### src/rtl/us_ip_rx_demux.sv
// IP payload receive demultiplexer: routes whole packets to one of NUM_CH AXIS
// outputs by protocol code, with optional per-channel byte swap and drop/error counters.
module us_ip_rx_demux #(
    parameter int                   DATA_W   = 64,
    parameter int                   NUM_CH   = 2,
    parameter logic [NUM_CH*16-1:0] CH_PROTO = {16'h0001, 16'h0011},
    parameter logic [NUM_CH-1:0]    CH_BSWAP = 2'b01,
    localparam int                  KEEP_W   = DATA_W / 8
) (
    input  logic                     rx_axis_aclk,
    input  logic                     rx_axis_reset,
    input  logic [DATA_W-1:0]        s_axis_tdata,
    input  logic [KEEP_W-1:0]        s_axis_tkeep,
    input  logic                     s_axis_tvalid,
    output logic                     s_axis_tready,
    input  logic                     s_axis_tuser,
    input  logic                     s_axis_tlast,
    input  logic [15:0]              recv_type,
    input  logic [31:0]              recv_src_ip_addr,
    input  logic [31:0]              recv_dst_ip_addr,
    output logic [NUM_CH*DATA_W-1:0] m_axis_tdata,
    output logic [NUM_CH*KEEP_W-1:0] m_axis_tkeep,
    output logic [NUM_CH-1:0]        m_axis_tvalid,
    input  logic [NUM_CH-1:0]        m_axis_tready,
    output logic [NUM_CH-1:0]        m_axis_tuser,
    output logic [NUM_CH-1:0]        m_axis_tlast,
    output logic [31:0]              ip_mode_src_addr,
    output logic [31:0]              ip_mode_dst_addr,
    output logic [31:0]              drop_pkt_cnt,
    output logic [31:0]              err_pkt_cnt
);

    localparam int CH_W = (NUM_CH > 1) ? $clog2(NUM_CH) : 1;

    typedef enum logic [1:0] {
        IDLE,
        FWD,
        DROP
    } state_t;

    state_t              state;
    logic [CH_W-1:0]     sel;

    // Single shared output register; out_oh doubles as the one-hot valid vector.
    logic [NUM_CH-1:0]   out_oh;
    logic [DATA_W-1:0]   out_data;
    logic [KEEP_W-1:0]   out_keep;
    logic                out_last;
    logic                out_user;

    logic                hit;
    logic [CH_W-1:0]     match_ch;
    logic [CH_W-1:0]     route_ch;
    logic [NUM_CH-1:0]   route_oh;
    logic                do_swap;
    logic [DATA_W-1:0]   sw_data;
    logic [KEEP_W-1:0]   sw_keep;
    logic                out_rdy;
    logic                out_busy;
    logic                accept;
    logic                load;

    always_comb begin
        hit      = 1'b0;
        match_ch = '0;
        for (int unsigned i = 0; i < NUM_CH; i++) begin
            if (!hit && recv_type == CH_PROTO[16*i +: 16]) begin
                hit      = 1'b1;
                match_ch = CH_W'(i);
            end
        end
    end

    assign route_ch = (state == IDLE) ? match_ch : sel;

    always_comb begin
        route_oh = '0;
        do_swap  = 1'b0;
        for (int unsigned i = 0; i < NUM_CH; i++) begin
            if (route_ch == CH_W'(i)) begin
                route_oh[i] = 1'b1;
                do_swap     = CH_BSWAP[i];
            end
        end
    end

    always_comb begin
        sw_data = '0;
        sw_keep = '0;
        for (int unsigned k = 0; k < KEEP_W; k++) begin
            sw_data[8*k +: 8] = s_axis_tdata[8*(KEEP_W-1-k) +: 8];
            sw_keep[k]        = s_axis_tkeep[KEEP_W-1-k];
        end
    end

    assign out_rdy  = |(out_oh & m_axis_tready);
    assign out_busy = (|out_oh) & ~out_rdy;

    // An unmatched first beat waits for the output like any other first beat.
    assign s_axis_tready = ~rx_axis_reset & ((state == DROP) | ~out_busy);
    assign accept        = s_axis_tvalid & s_axis_tready;
    assign load          = accept & (((state == IDLE) & hit) | (state == FWD));

    always_ff @(posedge rx_axis_aclk) begin
        if (rx_axis_reset) begin
            state            <= IDLE;
            sel              <= '0;
            out_oh           <= '0;
            out_data         <= '0;
            out_keep         <= '0;
            out_last         <= 1'b0;
            out_user         <= 1'b0;
            ip_mode_src_addr <= '0;
            ip_mode_dst_addr <= '0;
            drop_pkt_cnt     <= '0;
            err_pkt_cnt      <= '0;
        end else begin
            if (load) begin
                out_oh   <= route_oh;
                out_data <= do_swap ? sw_data : s_axis_tdata;
                out_keep <= do_swap ? sw_keep : s_axis_tkeep;
                out_last <= s_axis_tlast;
                out_user <= s_axis_tuser;
            end else if (out_rdy) begin
                out_oh <= '0;
            end

            case (state)
                IDLE: begin
                    if (accept) begin
                        if (hit) begin
                            sel              <= match_ch;
                            ip_mode_src_addr <= recv_src_ip_addr;
                            ip_mode_dst_addr <= recv_dst_ip_addr;
                            if (s_axis_tlast) begin
                                if (s_axis_tuser && err_pkt_cnt != '1)
                                    err_pkt_cnt <= err_pkt_cnt + 32'd1;
                            end else begin
                                state <= FWD;
                            end
                        end else if (s_axis_tlast) begin
                            if (drop_pkt_cnt != '1)
                                drop_pkt_cnt <= drop_pkt_cnt + 32'd1;
                        end else begin
                            state <= DROP;
                        end
                    end
                end
                FWD: begin
                    if (accept && s_axis_tlast) begin
                        state <= IDLE;
                        if (s_axis_tuser && err_pkt_cnt != '1)
                            err_pkt_cnt <= err_pkt_cnt + 32'd1;
                    end
                end
                DROP: begin
                    if (accept && s_axis_tlast) begin
                        state <= IDLE;
                        if (drop_pkt_cnt != '1)
                            drop_pkt_cnt <= drop_pkt_cnt + 32'd1;
                    end
                end
                default: state <= IDLE;
            endcase
        end
    end

    always_comb begin
        m_axis_tdata  = '0;
        m_axis_tkeep  = '0;
        m_axis_tvalid = out_oh;
        m_axis_tlast  = '0;
        m_axis_tuser  = '0;
        for (int unsigned i = 0; i < NUM_CH; i++) begin
            if (out_oh[i]) begin
                m_axis_tdata[DATA_W*i +: DATA_W] = out_data;
                m_axis_tkeep[KEEP_W*i +: KEEP_W] = out_keep;
                m_axis_tlast[i]                  = out_last;
                m_axis_tuser[i]                  = out_user;
            end
        end
    end

endmodule

### config.mk
export PLATFORM = ihp-sg13g2
export DESIGN_NAME = us_ip_rx_demux
export DESIGN_NICKNAME = d
export VERILOG_FILES = /design/src/rtl/us_ip_rx_demux.sv
export SDC_FILE = /design/constraint.sdc
export NUM_CORES = 1
export LEC_CHECK = 0
export ABC_CLOCK_PERIOD_IN_PS = 1900
export BUFFER_PORTS_ARGS = -buffer_cell sg13g2_buf_2
export CORE_MARGIN = 20
export CORE_UTILIZATION = 45
export DETAILED_ROUTE_END_ITERATION = 12
export MAX_ROUTING_LAYER = Metal4
export PLACE_DENSITY = 0.84
export SYNTH_ARGS = -nofsm -noshare
export SYNTH_HDL_FRONTEND = slang
export SYNTH_SLANG_ARGS = --single-unit
### constraint.sdc
create_clock -name rx_axis_aclk -period 1.9 [get_ports rx_axis_aclk]
set_input_delay 0.38 -clock rx_axis_aclk [delete_from_list [all_inputs] [get_ports rx_axis_aclk]]
set_output_delay 0.38 -clock rx_axis_aclk [all_outputs]
set_load 0.05 [all_outputs]
# Word-level counts from Yosys, hierarchy flattened
# Cells that the tools add are included.
# op_classes
addsub,2
eq_ne,14
muxes,36
bitwise,11
n_reduce_logical,15
# ops
cell,n
32-bit two-way mux,10
64-bit two-way mux,3
32-bit case mux with 2 select lines,2
32-bit by 1-bit adder with 32-bit output (second input constant),2
32-bit inequality test (second input constant),2
8-bit two-way mux,3
16-bit by 1-bit == test with 1-bit output (second input constant),1
16-bit by 5-bit == test with 1-bit output (second input constant),1
2-bit two-way mux,7
1-bit two-way mux,10
2-bit inequality test (second input constant),5
5-bit AND reduction,2
2-bit by 1-bit inequality test with 1-bit output (second input constant),3
3-bit AND reduction,2
2-bit nonzero test,3
2-bit OR reduction,3
1-bit bitwise AND,5
2-bit case mux with 2 select lines,1
1-bit logical AND,3
1-bit NOT,3
2-bit bitwise AND,1
2-bit by 1-bit == test with 1-bit output (second input constant),1
2-bit == test (second input constant),1
2-bit zero test,1
2 further kinds,3
# totals
register_bits,207
inputBits,159
wordCells,89

# Depth between registers and ports, before layout
# Gate-level depths: netlist of run 1.
# depth
word_depth,11
mapped_depth,11

# Worst setup path after synthesis of run 1
# No wires, ideal clock.
# synth_timing
kind,flip-flop to flip-flop
from,register err_pkt_cnt[0]
to,register err_pkt_cnt[25]
setup_ns,0.118
arrival_time_ns,1.529
t_required_ns,1.782
path_slack_ns,0.252
stages_incl_launch_ff,8
n_path_buf,1
path_cell_list,dfrbpq_1 buf_8 nand4_1 nor4_2 nand3_1 nor3_2 nand4_1 mux2_1
# synth_via
elab_chain_cells,7
# synth_lines
element,line_no,source
start: declaration,30,output logic [31:0] err_pkt_cnt
start signal: assignment,137,err_pkt_cnt <= err_pkt_cnt + 32'd1;
start signal: assignment,153,err_pkt_cnt <= err_pkt_cnt + 32'd1;
branches (longest 2 deep; another with 32-bit by 1-bit adder with 32-bit output),-,
32-bit two-way mux (*),"136, 152",
32-bit two-way mux,135,if (s_axis_tlast) begin
32-bit two-way mux,131,if (hit) begin
32-bit two-way mux,130,if (accept) begin
32-bit case mux with 2 select lines (*),128,case (state)
# Mark *: on every way between the ends. The select of a mux whose other input is x is not followed.
# A chain may end at the register's enable or synchronous reset.

# Worst setup path in the final report of run 1
# layout_timing
from,register drop_pkt_cnt[11]
to,register drop_pkt_cnt[22]
# layout_via
elab_chain_cells,6
# layout_lines
element,line_no,source
start: declaration,29,"output logic [31:0] drop_pkt_cnt,"
start signal: assignment,143,drop_pkt_cnt <= drop_pkt_cnt + 32'd1;
start signal: assignment,160,drop_pkt_cnt <= drop_pkt_cnt + 32'd1;
32-bit by 1-bit adder with 32-bit output / 32-bit inequality test (equally long branches),-,
32-bit two-way mux (*),"142, 159",
32-bit two-way mux,141,end else if (s_axis_tlast) begin
32-bit two-way mux,131,
32-bit two-way mux,130,
32-bit case mux with 2 select lines (*),128,
# Mark *: on every way between the ends. The rest lies on a longest branch, timed or not. The select of a mux whose other input is x is not followed.

==> results.yml, run 1 <==
run_status:
  outcome: "finished clean"
clock_network:
  clock_sinks: 207
  cts_root_buf: "buf_8"
  htree_levels: 2
  clk_pin_slew_ns: 0.03
  clock_path_buffers: 3
  clk_latency_ns: 0.30
  cts_tree: "built"
  numCtsBuffers: 31
timing:
  setup_ws_ns: 0.0842
  holdWs_ns: 0.258
  hold_violations: 0
  clock.fmax_ghz: 0.551
  skew_ns: 0.0128
  setup_viol: 0
  fanout_violations: 0
  relSlewSlack_pct: 81.4
  finalCriticalPeriod_ns: 1.82
  finalCritPeriodShare_pct: 95.6
  final_max_slew_viol_count: 0
  worst_pin_slew_ns: 0.466
worst_setup_path:
  end_kind: "flip-flop"
  critical_path_class: "flip-flop to flip-flop"
  cp_data_arrival_time_ns: 1.98
  rr_startpoint: "drop_pkt_cnt[11]$_SDFFE_PP0P_"
  rrSetupSlack_ns: 0.08
  ff2ff_path_depth: 6
  cp_max_fo: 8
  r2r_end: "drop_pkt_cnt[22]$_SDFFE_PP0P_"
  crit_required_ns: 2.06
  startpoint_type: "flip-flop"
place:
  place_area_um2: 26400
  gp_routability_congestion: 0.709
  hpwlAfterDp_mm: 46.8
  dp.cells: 2027
  io_buffers: 437
  pre_cts_ws_ns: -0.0495
yosys:
  syn-cell-area_um2: 20200
  syn_area_per_cell_um2: 15.2
  syn-instance-count: 1329
  ys_types: 30
  yosysTopAreaCell: "dfrbpq_1"
  yosys_warnings: 1
  ys_seq_area_share_pct: 50.3
  ys_top_cells_by_area: "dfrbpq_1 50%, nor3_1 7.4%, and2_1 6.9%"
  synth_seq_cells: 207
  synth_top_area_share_pct: 50.3
layout:
  drive_above_1_share_pct: 25.8
  final_nets: 2220
  final_area_um2: 27800
  fillers: 2283
  multi_input_area_um2: 8940
  regArea_um2: 10100
  syn_to_final_growth_pct: 37.7
  diodes: 0
  final_cells: 2062
power:
  seq_power_share_pct: 60.5
  leakage_nw: 1170
  peakVddDrop_mv: 6.33
  p_sw_share_pct: 14.7
  switching_power_mw: 1.44
  power.density_nw_per_um2: 352
  internal_power_mw: 8.33
  p_comb_share_pct: 2.8
  share_clk_of_total_power_pct: 36.8
run:
  max-cap-violations: 0
floorplan:
  die_x_um: 252
  die_y_um: 252
  core_um2: 43900
  io-pin-count: 438
  nWellTaps: 0
  fp-row-count: 55
  initial_core_util_pct: 45.9
  die_area_um2: 63300
drt:
  vias: 11700
  wl_mm: 56.3
  wl_per_cell_um: 27.3
  antenna_left: 0
  drt-pass1-iter-count: 5
  vias_per_cell: 5.67
  drt-initial-drc-count: 710
  drc_errors: 0
grt:
  grt-ovfl-total: 0
  antenna_found_initial: 0
  grt_max_degree: 9
  grt_pass1_wl_mm: 82.3
  grt_pass1_vias: 11400
  grt_util_all_layers_pct: 15.4
hold_path:
  whs_path_depth: 3
  hp-class: "input port to flip-flop"
  min_from: "recv_src_ip_addr[23]"
  min_to: "ip_mode_src_addr[23]$_SDFFE_PP0P_"
-- synth_stat cells --
library cell / number
dfrbpq_1: 207
nor3_1: 164
nand2_1: 159
and2_1: 153
nor2_1: 143
buf_1: 106
nor4_1: 100
a21oi_1: 88
nand4_1: 32
inv_1: 24
xnor2_1: 24
nand3_1: 23
buf_2: 17
o21ai_1: 15
or3_1: 12
mux2_1: 10
nor2b_1: 8
xor2_1: 8
or2_1: 7
and4_1: 5
nand2b_1: 5
a22oi_1: 4
and3_1: 4
a21o_1: 2
nand3b_1: 2
nor3_2: 2
nor4_2: 2
a221oi_1: 1
buf_8: 1
tiehi: 1
-- cell families (layout without fill, tap and decap cells) --
group / count (synthesis) / after routing / share of synthesized area [%]
AO/OA/AOI/OAI: 110 / 110 / 5.05
buffers and inverters: 148 / 675 / 5.35
multiplexers: 10 / 10 / 0.900
XOR/XNOR: 32 / 32 / 2.30
flip-flops: 207 / 207 / 50.3
other: 1 / 207 / 0.0360
AND/OR/NAND/NOR: 821 / 821 / 36.1
-- layout by cell type (no fill, tap or decap) --
cell and instances:
tiehi 207, a221oi_1 1, buf_8 19, a21o_1 2, buf_2 464, dfrbpq_1 207
buf_4 16, nor3_2 2, nor2_1 143, nor3_1 164, and2_1 153, a22oi_1 4
and3_1 4, nand3b_1 2, nand3_1 23, nand2_1 159, xor2_1 8, o21ai_1 15
and4_1 5, xnor2_1 24, a21oi_1 88, inv_1 25, nand4_1 32, nand2b_1 5
mux2_1 10, buf_16 28, nor4_1 100, nor2b_1 8, buf_1 123, nor4_2 2
or3_1 12, or2_1 7
-- state kept, by name (all words and copies together), names as in the netlist --
signal	flops
drop_pkt_cnt	32
err_pkt_cnt	32
ip_mode_dst_addr	32
ip_mode_src_addr	32
m_axis_tvalid	2
out_data	64
out_keep	8
out_last	1
out_user	1
sel	1
state	2
-- power by group through the flow --
stage	clock network (mW)	registers, mW	logic, mW
3_5_place_dp	0	5.96	0.256
6_report	3.59	5.91	0.269
3_3_place_gp	0	5.96	0.253
5_1_grt	3.77	5.90	0.297
4_1_cts	3.63	5.91	0.258
2_1_floorplan	0	5.96	0.0954
-- timing repair --
item                                    CTS  global route
setup buffers                             0             1
endpoints found under the setup margin    0            19
hold buffers                              0             0
resized for setup                         0             1
-- layer usage --
metal,up-vias,track usage (%),wire (um)
Metal1,5963,-,-
Metal2,5348,27.7,28300
Metal3,372,17.8,25900
Metal4,0,0.187,2070
Metal5,-,-,0
-- worst max-delay path by stage --
stage                             startpoint                             to  slack (ns)  cells after the start
2_1_floorplan    err_pkt_cnt[0]$_SDFFE_PP0P_   err_pkt_cnt[25]$_SDFFE_PP0P_        0.25                      7
3_3_place_gp                   recv_type[10]   err_pkt_cnt[17]$_SDFFE_PP0P_       0.003                      9
3_5_place_dp                   recv_type[10]   err_pkt_cnt[28]$_SDFFE_PP0P_       -0.05                      9
4_1_cts        m_axis_tvalid[1]$_SDFFE_PP0P_              m_axis_tdata[103]        0.05                      5
5_1_grt         drop_pkt_cnt[9]$_SDFFE_PP0P_  drop_pkt_cnt[22]$_SDFFE_PP0P_    -0.00005                      6
6_report       drop_pkt_cnt[11]$_SDFFE_PP0P_  drop_pkt_cnt[22]$_SDFFE_PP0P_        0.08                      6
-- critical path: stages, from the launching register on --
cell and delay [ns]:
dfrbpq_1 0.23, nand4_1 0.34, or3_1 0.25, a21oi_1 0.15, nand4_1 0.38, o21ai_1 0.21, a21oi_1 0.11
-- per-stage QoR --
step | power [mW] | setup TNS (ns) | utilization (%)
2_1_floorplan | 6.05 | 0 | -
3_3_place_gp | 6.21 | 0 | 60.0
3_5_place_dp | 6.21 | -0.333 | 60.0
6_report | 9.77 | 0 | 63.2
5_1_grt | 9.98 | -0.0000522 | 63.2
4_1_cts | 9.79 | 0 | 63.2
-- area by class of cell --
type,count,share of cell area (%)
tie,207,5.41
multi-input combinational,973,32.2
clock inverter,1,0.0196
sequential,207,36.5
inverter,24,0.470
clock buffer,33,5.00
timing repair buffer,617,20.4
Power figures use the tool's default switching activity.
==> inputs of run 2 (changes only) <==
- PLACE_DENSITY: 0.84 -> 0.73
==> results.yml, run 2 (synthesis results as in run 1) <==
drt:
  drc_errors: 0
  top_layer: "Metal4"
  route.metal3.wl_mm: 26.6
  wl_metal2_mm: 28.7
  vias_per_cell: 5.56
  drt-pass1-iter-count: 5
  wl_mm: 57.1
  vias: 11500
  wl_metal4_mm: 1.74
  antenna_left: 0
  wl_per_cell_um: 27.5
  drt-initial-drc-count: 705
floorplan:
  fp-row-count: 55
  die_y_um: 252
  io-pin-count: 438
  initial_core_util_pct: 45.9
  die_x_um: 252
  core_um2: 43900
  nWellTaps: 0
  die_area_um2: 63300
layout:
  final_util_pct: 63.3
  final_cell_mix: "464 x buf_2, 207 x dfrbpq_1, 207 x tiehi, 164 x nor3_1, 159 x nand2_1"
  regMostFlops: "out_data"
  final_nets: 2233
  final_common_cell: "buf_2"
  diodes: 0
  final_area_um2: 27800
  syn_to_final_growth_pct: 37.9
  largest_reg_flops: 64
  fillers: 2339
  drive_above_1_share_pct: 25.2
timing:
  setup_viol: 0
  final_max_slew_viol_count: 0
  worst_pin_slew_ns: 0.409
  finalCriticalPeriod_ns: 1.75
  hold_violations: 0
  rsz0062_at_grt: "no"
  skew_ns: 0.00716
  relSlewSlack_pct: 83.7
  fanout_violations: 0
  clock.fmax_ghz: 0.571
  finalCritPeriodShare_pct: 92.1
clock_network:
  htree_levels: 2
  clock_path_buffers: 3
  clk_pin_slew_ns: 0.03
  cts_tree: "built"
  clk_latency_ns: 0.30
  numCtsBuffers: 31
  cts_hold_buf: 0
  cts_root_buf: "buf_8"
  clock_sinks: 207
worst_setup_path:
  end_kind: "primary output"
  startpoint: "m_axis_tvalid[0]$_SDFFE_PP0P_"
  crit_path_frequent_cell: "buf_1"
  rr_startpoint: "state[0]$_SDFFE_PP0P_"
  cpPeakStageDelay_ns: 0.23
  cp_max_fo: 8
  rrSetupSlack_ns: 0.22
  cp-endpoint: "m_axis_tdata[37]"
  startpoint_type: "flip-flop"
  cp_data_arrival_time_ns: 1.37
  cp_slowest_cell: "dfrbpq_1"
  ff2ff_path_depth: 7
  path_cells: "buf_1 -> buf_1 -> buf_1 -> and2_1 -> buf_2"
  r2r_end: "drop_pkt_cnt[4]$_SDFFE_PP0P_"
  crit_required_ns: 1.52
  critical_path_class: "flip-flop to primary output"
place:
  hpwlAfterDp_mm: 47.6
  io_buffers: 437
  gp_routability_congestion: 0.722
  place_area_um2: 26400
run:
  max-cap-violations: 0
grt:
  grt_max_degree: 9
  grt_pass1_vias: 11700
  grt-ovfl-total: 0
  grt_util_all_layers_pct: 15.7
  grt_pass1_wl_mm: 83.5
  antenna_found_initial: 0
run_status:
  outcome: "finished clean"
power:
  peakVddDrop_mv: 8.16
  power.density_nw_per_um2: 351
  leakage_nw: 1150
hold_path:
  hp-class: "input port to flip-flop"
-- run 2: per-stage QoR --
step                hold WS, ns  total power [mW]  TNS, ns  setup slack (ns)  cells
floorplan                 0.284              6.05        0             0.252   1535
global placement          0.280              6.21        0            0.0647   2038
detailed placement        0.285              6.21  -0.0184           -0.0184   2038
CTS                       0.208              9.80        0            0.0343   2072
global route              0.208              9.98        0           0.00961   2075
finish                    0.229              9.77        0             0.150   2075
-- run 2: worst min path at each step --
stage          cells after the start                           endpoint  slack, ns                              start
2_1_floorplan                      2                   sel$_SDFFE_PP0P_       0.28                   sel$_SDFFE_PP0P_
4_1_cts                            2  ip_mode_src_addr[19]$_SDFFE_PP0P_       0.21                      rx_axis_reset
6_report                           2  ip_mode_src_addr[19]$_SDFFE_PP0P_       0.23                      rx_axis_reset
3_3_place_gp                       2   ip_mode_dst_addr[6]$_SDFFE_PP0P_       0.28   ip_mode_dst_addr[6]$_SDFFE_PP0P_
3_5_place_dp                       2  ip_mode_src_addr[17]$_SDFFE_PP0P_       0.29  ip_mode_src_addr[17]$_SDFFE_PP0P_
5_1_grt                            2  ip_mode_src_addr[19]$_SDFFE_PP0P_       0.21                      rx_axis_reset
-- run 2: what timing repair did --
action | in CTS | in global routing
setup buffers | 0 | 3
endpoints found under the hold margin | 0 | 0
resized for setup | 1 | 3
endpoints found under the setup margin | 15 | 21
pin swaps | 0 | 2
-- run 2: power by group --
group,internal (mW),switching [mW]
Clock,2.32,1.28
Sequential,5.90,0.00211
Combinational,0.104,0.164
Total,8.33,1.44
-- run 2: cell type report --
class                           instances  area [um2]  share of cell area (%)
Clock buffer                           33        1390                    4.99
Clock inverter                          1        5.44                  0.0196
Inverter                               24         131                   0.470
Multi-Input combinational cell        973        8940                    32.1
Sequential cell                       207       10100                    36.5
Tie cell                              207        1500                    5.40
Timing Repair Buffer                  630        5710                    20.5
-- run 2: critical path: cells and delay by family, from the launching register on --
kind,cells,cell delay (ns)
buffers and inverters,4,0.71
AND/OR/NAND/NOR,1,0.13
flip-flops,1,0.23
-- run 2: routing by layer --
metal   vias up  track usage [%]
Metal4        0            0.118
Metal3      260             18.6
Metal5        -                -
Metal1     5985                -
Metal2     5283             27.5
